## src/rtl/cdb_pkg.sv

```systemverilog
// Shared types and constants for the CDB writeback slice.
//   cdb_src_e   : source unit that owns a broadcast
//   cdb_pkt_t   : CDB payload at the default codebase widths
//   PRIO_ORDER  : completion arbitration order, highest priority first
//   count_set   : population count of a per-unit flag vector
package cdb_pkg;

  localparam int unsigned CDB_TAG_W  = 6;
  localparam int unsigned CDB_DATA_W = 32;
  localparam int unsigned NUM_SRC    = 4;

  typedef enum logic [1:0] {
    SRC_DIV = 2'd0,
    SRC_MUL = 2'd1,
    SRC_INT = 2'd2,
    SRC_LS  = 2'd3
  } cdb_src_e;

  typedef struct packed {
    logic                  valid;
    logic [CDB_TAG_W-1:0]  tag;
    logic [CDB_DATA_W-1:0] data;
    cdb_src_e              src;
  } cdb_pkt_t;

  localparam cdb_src_e PRIO_ORDER [NUM_SRC] = '{SRC_DIV, SRC_MUL, SRC_INT, SRC_LS};

  // Number of set bits in a per-unit vector (0..NUM_SRC).
  function automatic logic [2:0] count_set(input logic [NUM_SRC-1:0] v);
    logic [2:0] n;
    n = '0;
    for (int i = 0; i < int'(NUM_SRC); i++) n = n + 3'(v[i]);
    return n;
  endfunction

endpackage

```

## src/rtl/cdb_writeback_pipe.sv

```systemverilog
// latency_pipe: fixed-depth shift register carrying {valid, tag} of an issued op.
//   clk, rst_b      : clock, async active-low reset
//   clear           : synchronous kill of every valid bit
//   in_valid/in_tag : stage-0 load
//   out_valid/out_tag : stage DEPTH-1, i.e. the op completing this cycle
module latency_pipe #(
  parameter int unsigned DEPTH = 1,
  parameter int unsigned TAG_W = 6
) (
  input  logic             clk,
  input  logic             rst_b,
  input  logic             clear,
  input  logic             in_valid,
  input  logic [TAG_W-1:0] in_tag,
  output logic             out_valid,
  output logic [TAG_W-1:0] out_tag
);

  logic [DEPTH-1:0] vld;
  logic [TAG_W-1:0] tag_q [DEPTH];

  // Valid bits and tags advance together; clear only needs to drop the valids.
  always_ff @(posedge clk or negedge rst_b) begin
    if (!rst_b) begin
      vld <= '0;
      for (int i = 0; i < int'(DEPTH); i++) tag_q[i] <= '0;
    end else if (clear) begin
      vld <= '0;
    end else begin
      vld[0]   <= in_valid;
      tag_q[0] <= in_tag;
      for (int i = 1; i < int'(DEPTH); i++) begin
        vld[i]   <= vld[i-1];
        tag_q[i] <= tag_q[i-1];
      end
    end
  end

  assign out_valid = vld[DEPTH-1];
  assign out_tag   = tag_q[DEPTH-1];

endmodule

```

## src/rtl/cdb_writeback.sv

```systemverilog
// cdb_writeback: tracks issued tags through per-unit latency pipes and drives one
// registered Common Data Bus broadcast per cycle.
//   clk, rst_b            : clock, async active-low reset
//   flush                 : kill all in-flight ops
//   issue_*/ *_tag        : issue pulses and destination tags (div, mul, int, ls)
//   *_result              : unit results, valid in each unit's completion cycle
//   cdb_valid/tag/data/src: registered broadcast
//   collision_err         : sticky, two or more completions in one cycle
//   inflight_cnt          : ops currently held in the pipes
module cdb_writeback
  import cdb_pkg::*;
#(
  parameter int unsigned NUM_MUL_CYC = 4,
  parameter int unsigned NUM_DIV_CYC = 6,
  parameter int unsigned TAG_W       = 6,
  parameter int unsigned DATA_W      = 32,
  localparam int unsigned CNT_W      = $clog2(NUM_MUL_CYC + NUM_DIV_CYC + 3)
) (
  input  logic              clk,
  input  logic              rst_b,
  input  logic              flush,
  input  logic              issue_div,
  input  logic              issue_mul,
  input  logic              issue_int,
  input  logic              issue_ls,
  input  logic [TAG_W-1:0]  div_tag,
  input  logic [TAG_W-1:0]  mul_tag,
  input  logic [TAG_W-1:0]  int_tag,
  input  logic [TAG_W-1:0]  ls_tag,
  input  logic [DATA_W-1:0] div_result,
  input  logic [DATA_W-1:0] mul_result,
  input  logic [DATA_W-1:0] int_result,
  input  logic [DATA_W-1:0] ls_result,
  output logic              cdb_valid,
  output logic [TAG_W-1:0]  cdb_tag,
  output logic [DATA_W-1:0] cdb_data,
  output cdb_src_e          cdb_src,
  output logic              collision_err,
  output logic [CNT_W-1:0]  inflight_cnt
);

  localparam int unsigned CNT_MAX = NUM_MUL_CYC + NUM_DIV_CYC + 2;

  if (NUM_MUL_CYC < 1 || NUM_DIV_CYC < 1) begin : g_bad_latency
    $error("cdb_writeback: unit latencies must be at least 1");
  end

  logic [NUM_SRC-1:0] iss;
  logic [NUM_SRC-1:0] comp;
  logic [TAG_W-1:0]   comp_tag  [NUM_SRC];
  logic [DATA_W-1:0]  comp_data [NUM_SRC];

  assign iss = {issue_ls, issue_int, issue_mul, issue_div};

  assign comp_data[SRC_DIV] = div_result;
  assign comp_data[SRC_MUL] = mul_result;
  assign comp_data[SRC_INT] = int_result;
  assign comp_data[SRC_LS]  = ls_result;

  latency_pipe #(.DEPTH(NUM_DIV_CYC), .TAG_W(TAG_W)) u_div_pipe (
    .clk(clk), .rst_b(rst_b), .clear(flush), .in_valid(issue_div), .in_tag(div_tag),
    .out_valid(comp[SRC_DIV]), .out_tag(comp_tag[SRC_DIV]));

  latency_pipe #(.DEPTH(NUM_MUL_CYC), .TAG_W(TAG_W)) u_mul_pipe (
    .clk(clk), .rst_b(rst_b), .clear(flush), .in_valid(issue_mul), .in_tag(mul_tag),
    .out_valid(comp[SRC_MUL]), .out_tag(comp_tag[SRC_MUL]));

  latency_pipe #(.DEPTH(1), .TAG_W(TAG_W)) u_int_pipe (
    .clk(clk), .rst_b(rst_b), .clear(flush), .in_valid(issue_int), .in_tag(int_tag),
    .out_valid(comp[SRC_INT]), .out_tag(comp_tag[SRC_INT]));

  latency_pipe #(.DEPTH(1), .TAG_W(TAG_W)) u_ls_pipe (
    .clk(clk), .rst_b(rst_b), .clear(flush), .in_valid(issue_ls), .in_tag(ls_tag),
    .out_valid(comp[SRC_LS]), .out_tag(comp_tag[SRC_LS]));

  // Fixed-priority winner: walk from lowest to highest priority so the highest overwrites.
  logic     win_valid;
  cdb_src_e win_src;

  always_comb begin
    win_valid = 1'b0;
    win_src   = SRC_INT;
    for (int i = int'(NUM_SRC) - 1; i >= 0; i--) begin
      if (comp[PRIO_ORDER[i]]) begin
        win_valid = 1'b1;
        win_src   = PRIO_ORDER[i];
      end
    end
  end

  logic               collision_c;
  logic [2:0]         n_iss;
  logic [2:0]         n_comp;
  logic [CNT_W+1:0]   cnt_sum;

  // Extra headroom bits so an underflow shows up as a set MSB rather than wrapping.
  always_comb begin
    n_iss       = count_set(iss);
    n_comp      = count_set(comp);
    collision_c = (n_comp > 3'd1);
    cnt_sum     = (CNT_W+2)'(inflight_cnt) + (CNT_W+2)'(n_iss) - (CNT_W+2)'(n_comp);
  end

  // Broadcast registers; tag/data/src hold whenever nothing wins.
  always_ff @(posedge clk or negedge rst_b) begin
    if (!rst_b) begin
      cdb_valid     <= 1'b0;
      cdb_tag       <= '0;
      cdb_data      <= '0;
      cdb_src       <= SRC_INT;
      collision_err <= 1'b0;
      inflight_cnt  <= '0;
    end else begin
      collision_err <= collision_err | collision_c;
      if (flush) begin
        cdb_valid    <= 1'b0;
        inflight_cnt <= '0;
      end else begin
        cdb_valid    <= win_valid;
        inflight_cnt <= CNT_W'(cnt_sum);
        if (win_valid) begin
          cdb_tag  <= comp_tag[win_src];
          cdb_data <= comp_data[win_src];
          cdb_src  <= win_src;
        end
      end
    end
  end

  a_cnt_range : assert property (@(posedge clk) disable iff (!rst_b || flush)
    !cnt_sum[CNT_W+1] && (cnt_sum <= (CNT_W+2)'(CNT_MAX)));

endmodule

```

## config.mk

```make
export PLATFORM = asap7
export DESIGN_NAME = cdb_writeback
export DESIGN_NICKNAME = d
export VERILOG_FILES = /design/src/rtl/cdb_pkg.sv /design/src/rtl/cdb_writeback_pipe.sv /design/src/rtl/cdb_writeback.sv
export SDC_FILE = /design/constraint.sdc
export NUM_CORES = 1
export LEC_CHECK = 0
export BUFFER_PORTS_ARGS = -buffer_cell BUFx2_ASAP7_75t_R
export CAP_MARGIN = 15
export CORE_ASPECT_RATIO = 2
export CORE_MARGIN = 2
export CORE_UTILIZATION = 59
export CORNER = BC
export CTS_BUF_LIST = BUFx8_ASAP7_75t_R
export DETAILED_ROUTE_END_ITERATION = 8
export GPL_TIMING_DRIVEN = 0
export PLACE_DENSITY = 0.89
export SLEW_MARGIN = 10
export SYNTH_ARGS = -nofsm -noshare
export SYNTH_HDL_FRONTEND = slang
export SYNTH_SLANG_ARGS = --single-unit
```

## constraint.sdc

```tcl
# times in ps, capacitances in fF
create_clock -name clk -period 810 [get_ports clk]
set_clock_uncertainty 20 [all_clocks]
set_input_delay 121.5 -clock clk [delete_from_list [all_inputs] [get_ports clk]]
set_output_delay 121.5 -clock clk [all_outputs]
set_load 2 [all_outputs]
```

==> reports/metrics.csv, run 1 <==
metric,value,unit
fin_ws,364,ps
htree_levels,4,
power.density,5520,nW/um^2
cp_slowest_cell,FAx1,
root_buffer,BUFx8,
cts.sinks,130,
start_util,0.605,
io_buffers,204,
slew_headroom,0.609,
peakVddDrop,2200,uV
multi_input_area,40.2,sq um
grt_pass1_vias,7192,
drtIter0Drc,225,
ys_seq_area_frac,0.510,
total_power,0.000697,W
routedWlPerCell,2.15,microns
drive_gt1_frac,0.466,
timing.final.crit_share,0.550,
layout.area.seq,49.3,sq um
ys.flop_type,DFFASRHQNx1,
synth_simple_gate_area_frac,0.120,
cts_tree,done,
fin_nets,1156,
synth.distinct_cells,32,
yosysTopAreaCell,DFFASRHQNx1,
hpwl,2.01,mm
drtPass1Iterations,4,
hold_viol_final,0,
die_x,13.0,microns
outcome,"complete, no violations",
path_cells,"FAx1, XOR2x2, XNOR2x2, FAx1, INVx1, FAx1, FAx1, XNOR2x2, XNOR2x2, AND2x2",
grt_max_degree,49,
drv_cap,0,
hp-class,flop to flop,
p_leak,61.3,nW
synth_xor_area_frac,0.0189,
ant_nets,0,
slowest_delay,101,ps
endpoint_kind,flop,
dieArea,288,sq um
ys_ff_latch,130,
cp-startpoint,u_div_pipe.vld[5]$_DFF_PN0_,
drc_errors,0,
dp_slack,369,ps
diodes,0,
min_period,446,ps
tightestPinTransition,125,ps
vias,7354,
synth_commonest_cells,"DFFASRHQNx1, OA21x2, INVx1, NAND2x1, BUFx2",
synth.area.top_cells,"DFFASRHQNx1, OA21x2, NAND2x1, INVx1, AO221x1",
layout-area-overhead-vs-synth,30.9,%
synthCells,639,
worstSetupPathType,flop to flop,
synth-async-reset-ratio,1.00,
synth_compound_area_frac,0.269,
rows,66,
synth_most_common_cell,DFFASRHQNx1,
clk_path_buf_depth,2,
drv_slew,0,
place_congestion,0.612,
cts_setup_buffers,0,
cp.buffers_inverters,1,
cp_max_fo,6,
synth_adder_area_share,0.00845,
crit_family,adder cells,
setup_tns,0,ps
worst_path_most_repeated_cell,FAx1,
avgSynthCellArea,0.151,sq um
crit_arrival,461,ps
synth_comb_area_leader,compound AO/OA/AOI/OAI gates,
yosys_warnings,1,
wirelength,2.45,mm
synth_top_cell_area_share,0.510,
hold_buffers,0,
io_pins,205,
grtUsageTotal,0.103,
grt_first_pass_wirelength,3.75,mm
vias_per_cell,6.46,
clock_latency,49,ps
crit_required,825,ps
max_freq,2240,MHz
grt_setup_unrepaired,no,
gr-total-overflow,0,
die_height,22.1,microns
min_from,u_mul_pipe.vld[1]$_DFF_PN0_,
path_clk_slew,12,ps
crit_path_start_kind,flop,
nFillCells,791,
numCtsBuffers,17,
core-area,160,sq um
setup-violations-final,0,
r2r-start,u_div_pipe.vld[5]$_DFF_PN0_,
syn_area,96.6,sq um
cts.repair.resized,0,
## report_power, final
group          switching (W)  internal, W  leakage, nW  total (W)
registers          0.0000183     0.000249         15.4   0.000267
logic               0.000102     0.000112         42.2   0.000214
clock network       0.000105     0.000111         3.66   0.000216
## sequential cells by signal (all words and copies together), names as in the netlist, 2 cells and up
| name | cells |
|---|---|
| u_mul_pipe.out_tag | 6 |
| u_div_pipe.vld | 6 |
| cdb_data | 32 |
| u_div_pipe.tag_q | 30 |
| inflight_cnt | 4 |
| u_mul_pipe.vld | 4 |
| u_int_pipe.out_tag | 6 |
| u_mul_pipe.tag_q | 18 |
| u_ls_pipe.out_tag | 6 |
| u_div_pipe.out_tag | 6 |
| cdb_tag | 6 |
| cdb_src | 2 |
## final cells by class
class                   count  share of cell area
plain buffers              41              0.0246
clock buffers              18              0.0249
clock inverters            14              0.0130
inverters                  89              0.0314
multi-input cells         378               0.318
flip-flops and latches    130               0.390
well taps                 132              0.0304
tie cells                 130              0.0450
repair buffers            206               0.123
## logic make-up (layout without fill, tap and decap cells)
family	Yosys count	count (layout)
AND/OR/NAND/NOR	131	131
adder cells (fa/ha/maj)	4	4
AO/OA/AOI/OAI	232	232
buffers and inverters	130	368
flip-flops	130	130
XOR/XNOR	11	11
other	1	130
## worst paths after layout
check                                            endpoint  slack [ps]  cells after the start
setup / recovery                inflight_cnt[2]$_DFF_PN0_         364                     10
min in group asynchronous         cdb_data[3]$_DFFE_PN0P_          58                      1
hold / removal                u_mul_pipe.vld[2]$_DFF_PN0_          11                      1
hold reg to reg               u_mul_pipe.vld[2]$_DFF_PN0_          11                      1
max in group asynchronous  u_int_pipe.out_valid$_DFF_PN0_         631                      2
setup reg to reg                inflight_cnt[2]$_DFF_PN0_         364                     10
## cells in the final DEF (no fill, tap or decap), types with 11 or more instances in the layout
master / count
OR3x1: 15
OAI21x1: 11
AO221x1: 24
AO21x1: 30
NAND2x1: 66
OA21x2: 122
DFFASRHQNx1: 130
OA22x2: 18
NOR2x1: 11
AO22x1: 14
AND2x2: 26
BUFx8: 18
INVx1: 85
BUFx2: 240
TIEHIx1: 130
## per-stage QoR
stage | instances | area, sq um | utilization | hold WS (ps)
final | 1138 | 126 | 0.792 | 11.1
after global routing | 1138 | 126 | 0.792 | 11.7
after CTS | 1138 | 126 | 0.792 | 11.4
after detailed placement | 1106 | 122 | 0.762 | 13.0
after global placement | 1104 | 121 | 0.757 | 13.2
after floorplan | 768 | 102 | - | 12.6
## routing by layer
metal | share of wire | routed length, microns | vias up | GRT usage
M7 | 0 | 0 | - | 0
M6 | 0 | 0 | 0 | 0
M5 | 0.076 | 185 | 0 | 0.0514
M4 | 0.14 | 337 | 129 | 0.0407
M3 | 0.50 | 1240 | 612 | 0.221
M2 | 0.28 | 690 | 3900 | 0.189
M1 | - | - | 2713 | -
No activity file was read; power rests on OpenSTA's default activity.
==> run 2: changes to the inputs <==
Settings changed: CORE_UTILIZATION 59 to 50, PLACE_DENSITY 0.89 to 0.8.
Clock period 810 ps to 365 ps, I/O delays scaled along.
==> reports/metrics.csv, run 2 (synthesized netlist as in run 1, its figures left out) <==
metric,value,unit
tightestPinTransition,147,ps
cts.sinks,130,
timing.final.crit_share,0.962,
hold_viol_final,0,
top_register,cdb_data,
path_cells,"FAx1, BUFx3, XOR2x2, XNOR2x2, FAx1, INVx1, FAx1, FAx1, XNOR2x2, XNOR2x2, AND2x2",
peakVddDrop,3590,uV
drv_cap,0,
placed_cells,1118,
final_area,129,sq um
dp_slack,-74.7,ps
grt_first_pass_wirelength,3.91,mm
io_pins,205,
internal-power,0.00108,W
core-area,190,sq um
cts.repair.resized,0,
drive_gt1_frac,0.480,
clock_latency,49,ps
hp-class,input port to asynchronous set/reset pin,
p_switching,0.000477,W
clk_path_buf_depth,2,
die_x,13.8,microns
cp_max_fo,3,
place_congestion,0.586,
crit_arrival,364,ps
rows,72,
slew_headroom,0.540,
root_buffer,BUFx8,
dieArea,327,sq um
crit_required,378,ps
start_util,0.509,
routedWlPerCell,2.16,microns
vias_per_cell,6.28,
swShare,0.306,
gr-total-overflow,0,
crit_family,adder cells,
final_cells,1179,
hold_ws,1.92,ps
worst_path_most_repeated_cell,FAx1,
worstSetupPathType,flop to flop,
slowest_delay,49,ps
cp.buffers_inverters,2,
p_clk_frac,0.309,
outcome,"complete, no violations",
endpoint_kind,flop,
p_leak,62.8,nW
nFillCells,1026,
pwr-share-comb,0.310,
fin_nets,1186,
final_cell_mix,"BUFx2, DFFASRHQNx1, TIEHIx1",
drv_slew,0,
path_clk_slew,13,ps
grt_setup_unrepaired,no,
max_freq,2850,MHz
vias,7400,
min_period,351,ps
die_height,23.7,microns
drtPass1Iterations,4,
grt_max_degree,49,
final_common_cell,BUFx2,
top_regs,"cdb_data (32), u_div_pipe.tag_q (30), u_mul_pipe.tag_q (18)",
fin_ws,14.0,ps
drtIter0Drc,146,
crit_path_start_kind,flop,
setup-violations-final,0,
largest_register_ffs,32,
grt_pass1_vias,7160,
drc_errors,0,
io_buffers,204,
cts_tree,done,
wirelength,2.55,mm
power.density,12100,nW/um^2
numCtsBuffers,17,
total_power,0.00156,W
cp_slowest_cell,DFFASRHQNx1,
ant_nets,0,
layout-area-overhead-vs-synth,33.1,%
postPlaceCellArea,122,sq um
pwr-share-seq,0.381,
diodes,0,
htree_levels,4,
grtUsageTotal,0.0940,
hpwl,2.04,mm
## run 2: changes by cell type in the layout (fill, tap and decap cells not counted), sizes merged
cell	delta
BUF	+33
CKINVDC	-2
INV	-2
## run 2: path summary, 6_finish.rpt
| path | start | cells past startpoint | endpoint | slack (ps) |
|---|---|---|---|---|
| max in group asynchronous | rst_b | 4 | u_div_pipe.tag_q[20]$_DFFE_PN0N_ | 217 |
| worst max register to register | u_mul_pipe.vld[3]$_DFF_PN0_ | 11 | inflight_cnt[2]$_DFF_PN0_ | 14 |
| worst min-delay path | rst_b | 2 | cdb_data[26]$_DFFE_PN0P_ | 2 |
| min in group clk | issue_int | 2 | u_int_pipe.out_valid$_DFF_PN0_ | 3 |
| worst max-delay path | u_mul_pipe.vld[3]$_DFF_PN0_ | 11 | inflight_cnt[2]$_DFF_PN0_ | 14 |
| worst min register to register | u_mul_pipe.vld[0]$_DFF_PN0_ | 1 | u_mul_pipe.vld[1]$_DFF_PN0_ | 11 |
## run 2: worst register-to-register path, stage by stage, from the launching register on
cell and delay [ps]:
DFFASRHQNx1 49, FAx1 40, BUFx3 19, XOR2x2 27, XNOR2x2 27, FAx1 28
INVx1 13, FAx1 25, FAx1 26, XNOR2x2 30, XNOR2x2 20, AND2x2 14
## run 2: cell type report
cell class | instances | area (sq um) | share of cell area
Tie cell | 130 | 5.69 | 0.0442
Buffer | 41 | 3.11 | 0.0241
Multi-Input combinational cell | 378 | 40.2 | 0.313
Clock inverter | 10 | 0.714 | 0.00555
Inverter | 89 | 3.97 | 0.0308
Timing Repair Buffer | 236 | 17.8 | 0.138
Clock buffer | 21 | 3.67 | 0.0286
Tap cell | 144 | 4.20 | 0.0326
Sequential cell | 130 | 49.3 | 0.383
## run 2: power by group through the flow
stage               registers (W)  clock network (W)  logic, W
CTS                      0.000594           0.000485  0.000485
global placement         0.000605                  0  0.000467
finish                   0.000593           0.000480  0.000483
detailed placement       0.000603                  0  0.000474
global route             0.000597           0.000501  0.000508
floorplan                0.000597                  0  0.000342
## run 2: routing by layer
layer / global-route usage / vias to the layer above / wire length (microns) / share of wire
M2: 0.184 / 4013 / 818 / 0.32
M4: 0.0313 / 138 / 243 / 0.095
M7: 0.00411 / - / 13 / 0.0051
M1: - / 2772 / - / -
M5: 0.0456 / 5 / 189 / 0.074
M3: 0.196 / 468 / 1280 / 0.50
M6: 0.000187 / 4 / 1 / 0.00039
## run 2: what timing repair did
action                     4_1_cts  5_1_grt
setup endpoints to repair        4        0
setup buffers                    5        0
hold buffers                    24        1
hold endpoints to repair        24        1
## run 2: through the flow
| stage | util | TNS [ps] |
|---|---|---|
| after global routing | 0.677 | 0 |
| after CTS | 0.677 | 0 |
| after floorplan | - | -100 |
| after detailed placement | 0.642 | -181 |
| final | 0.677 | 0 |
| after global placement | 0.639 | -168 |
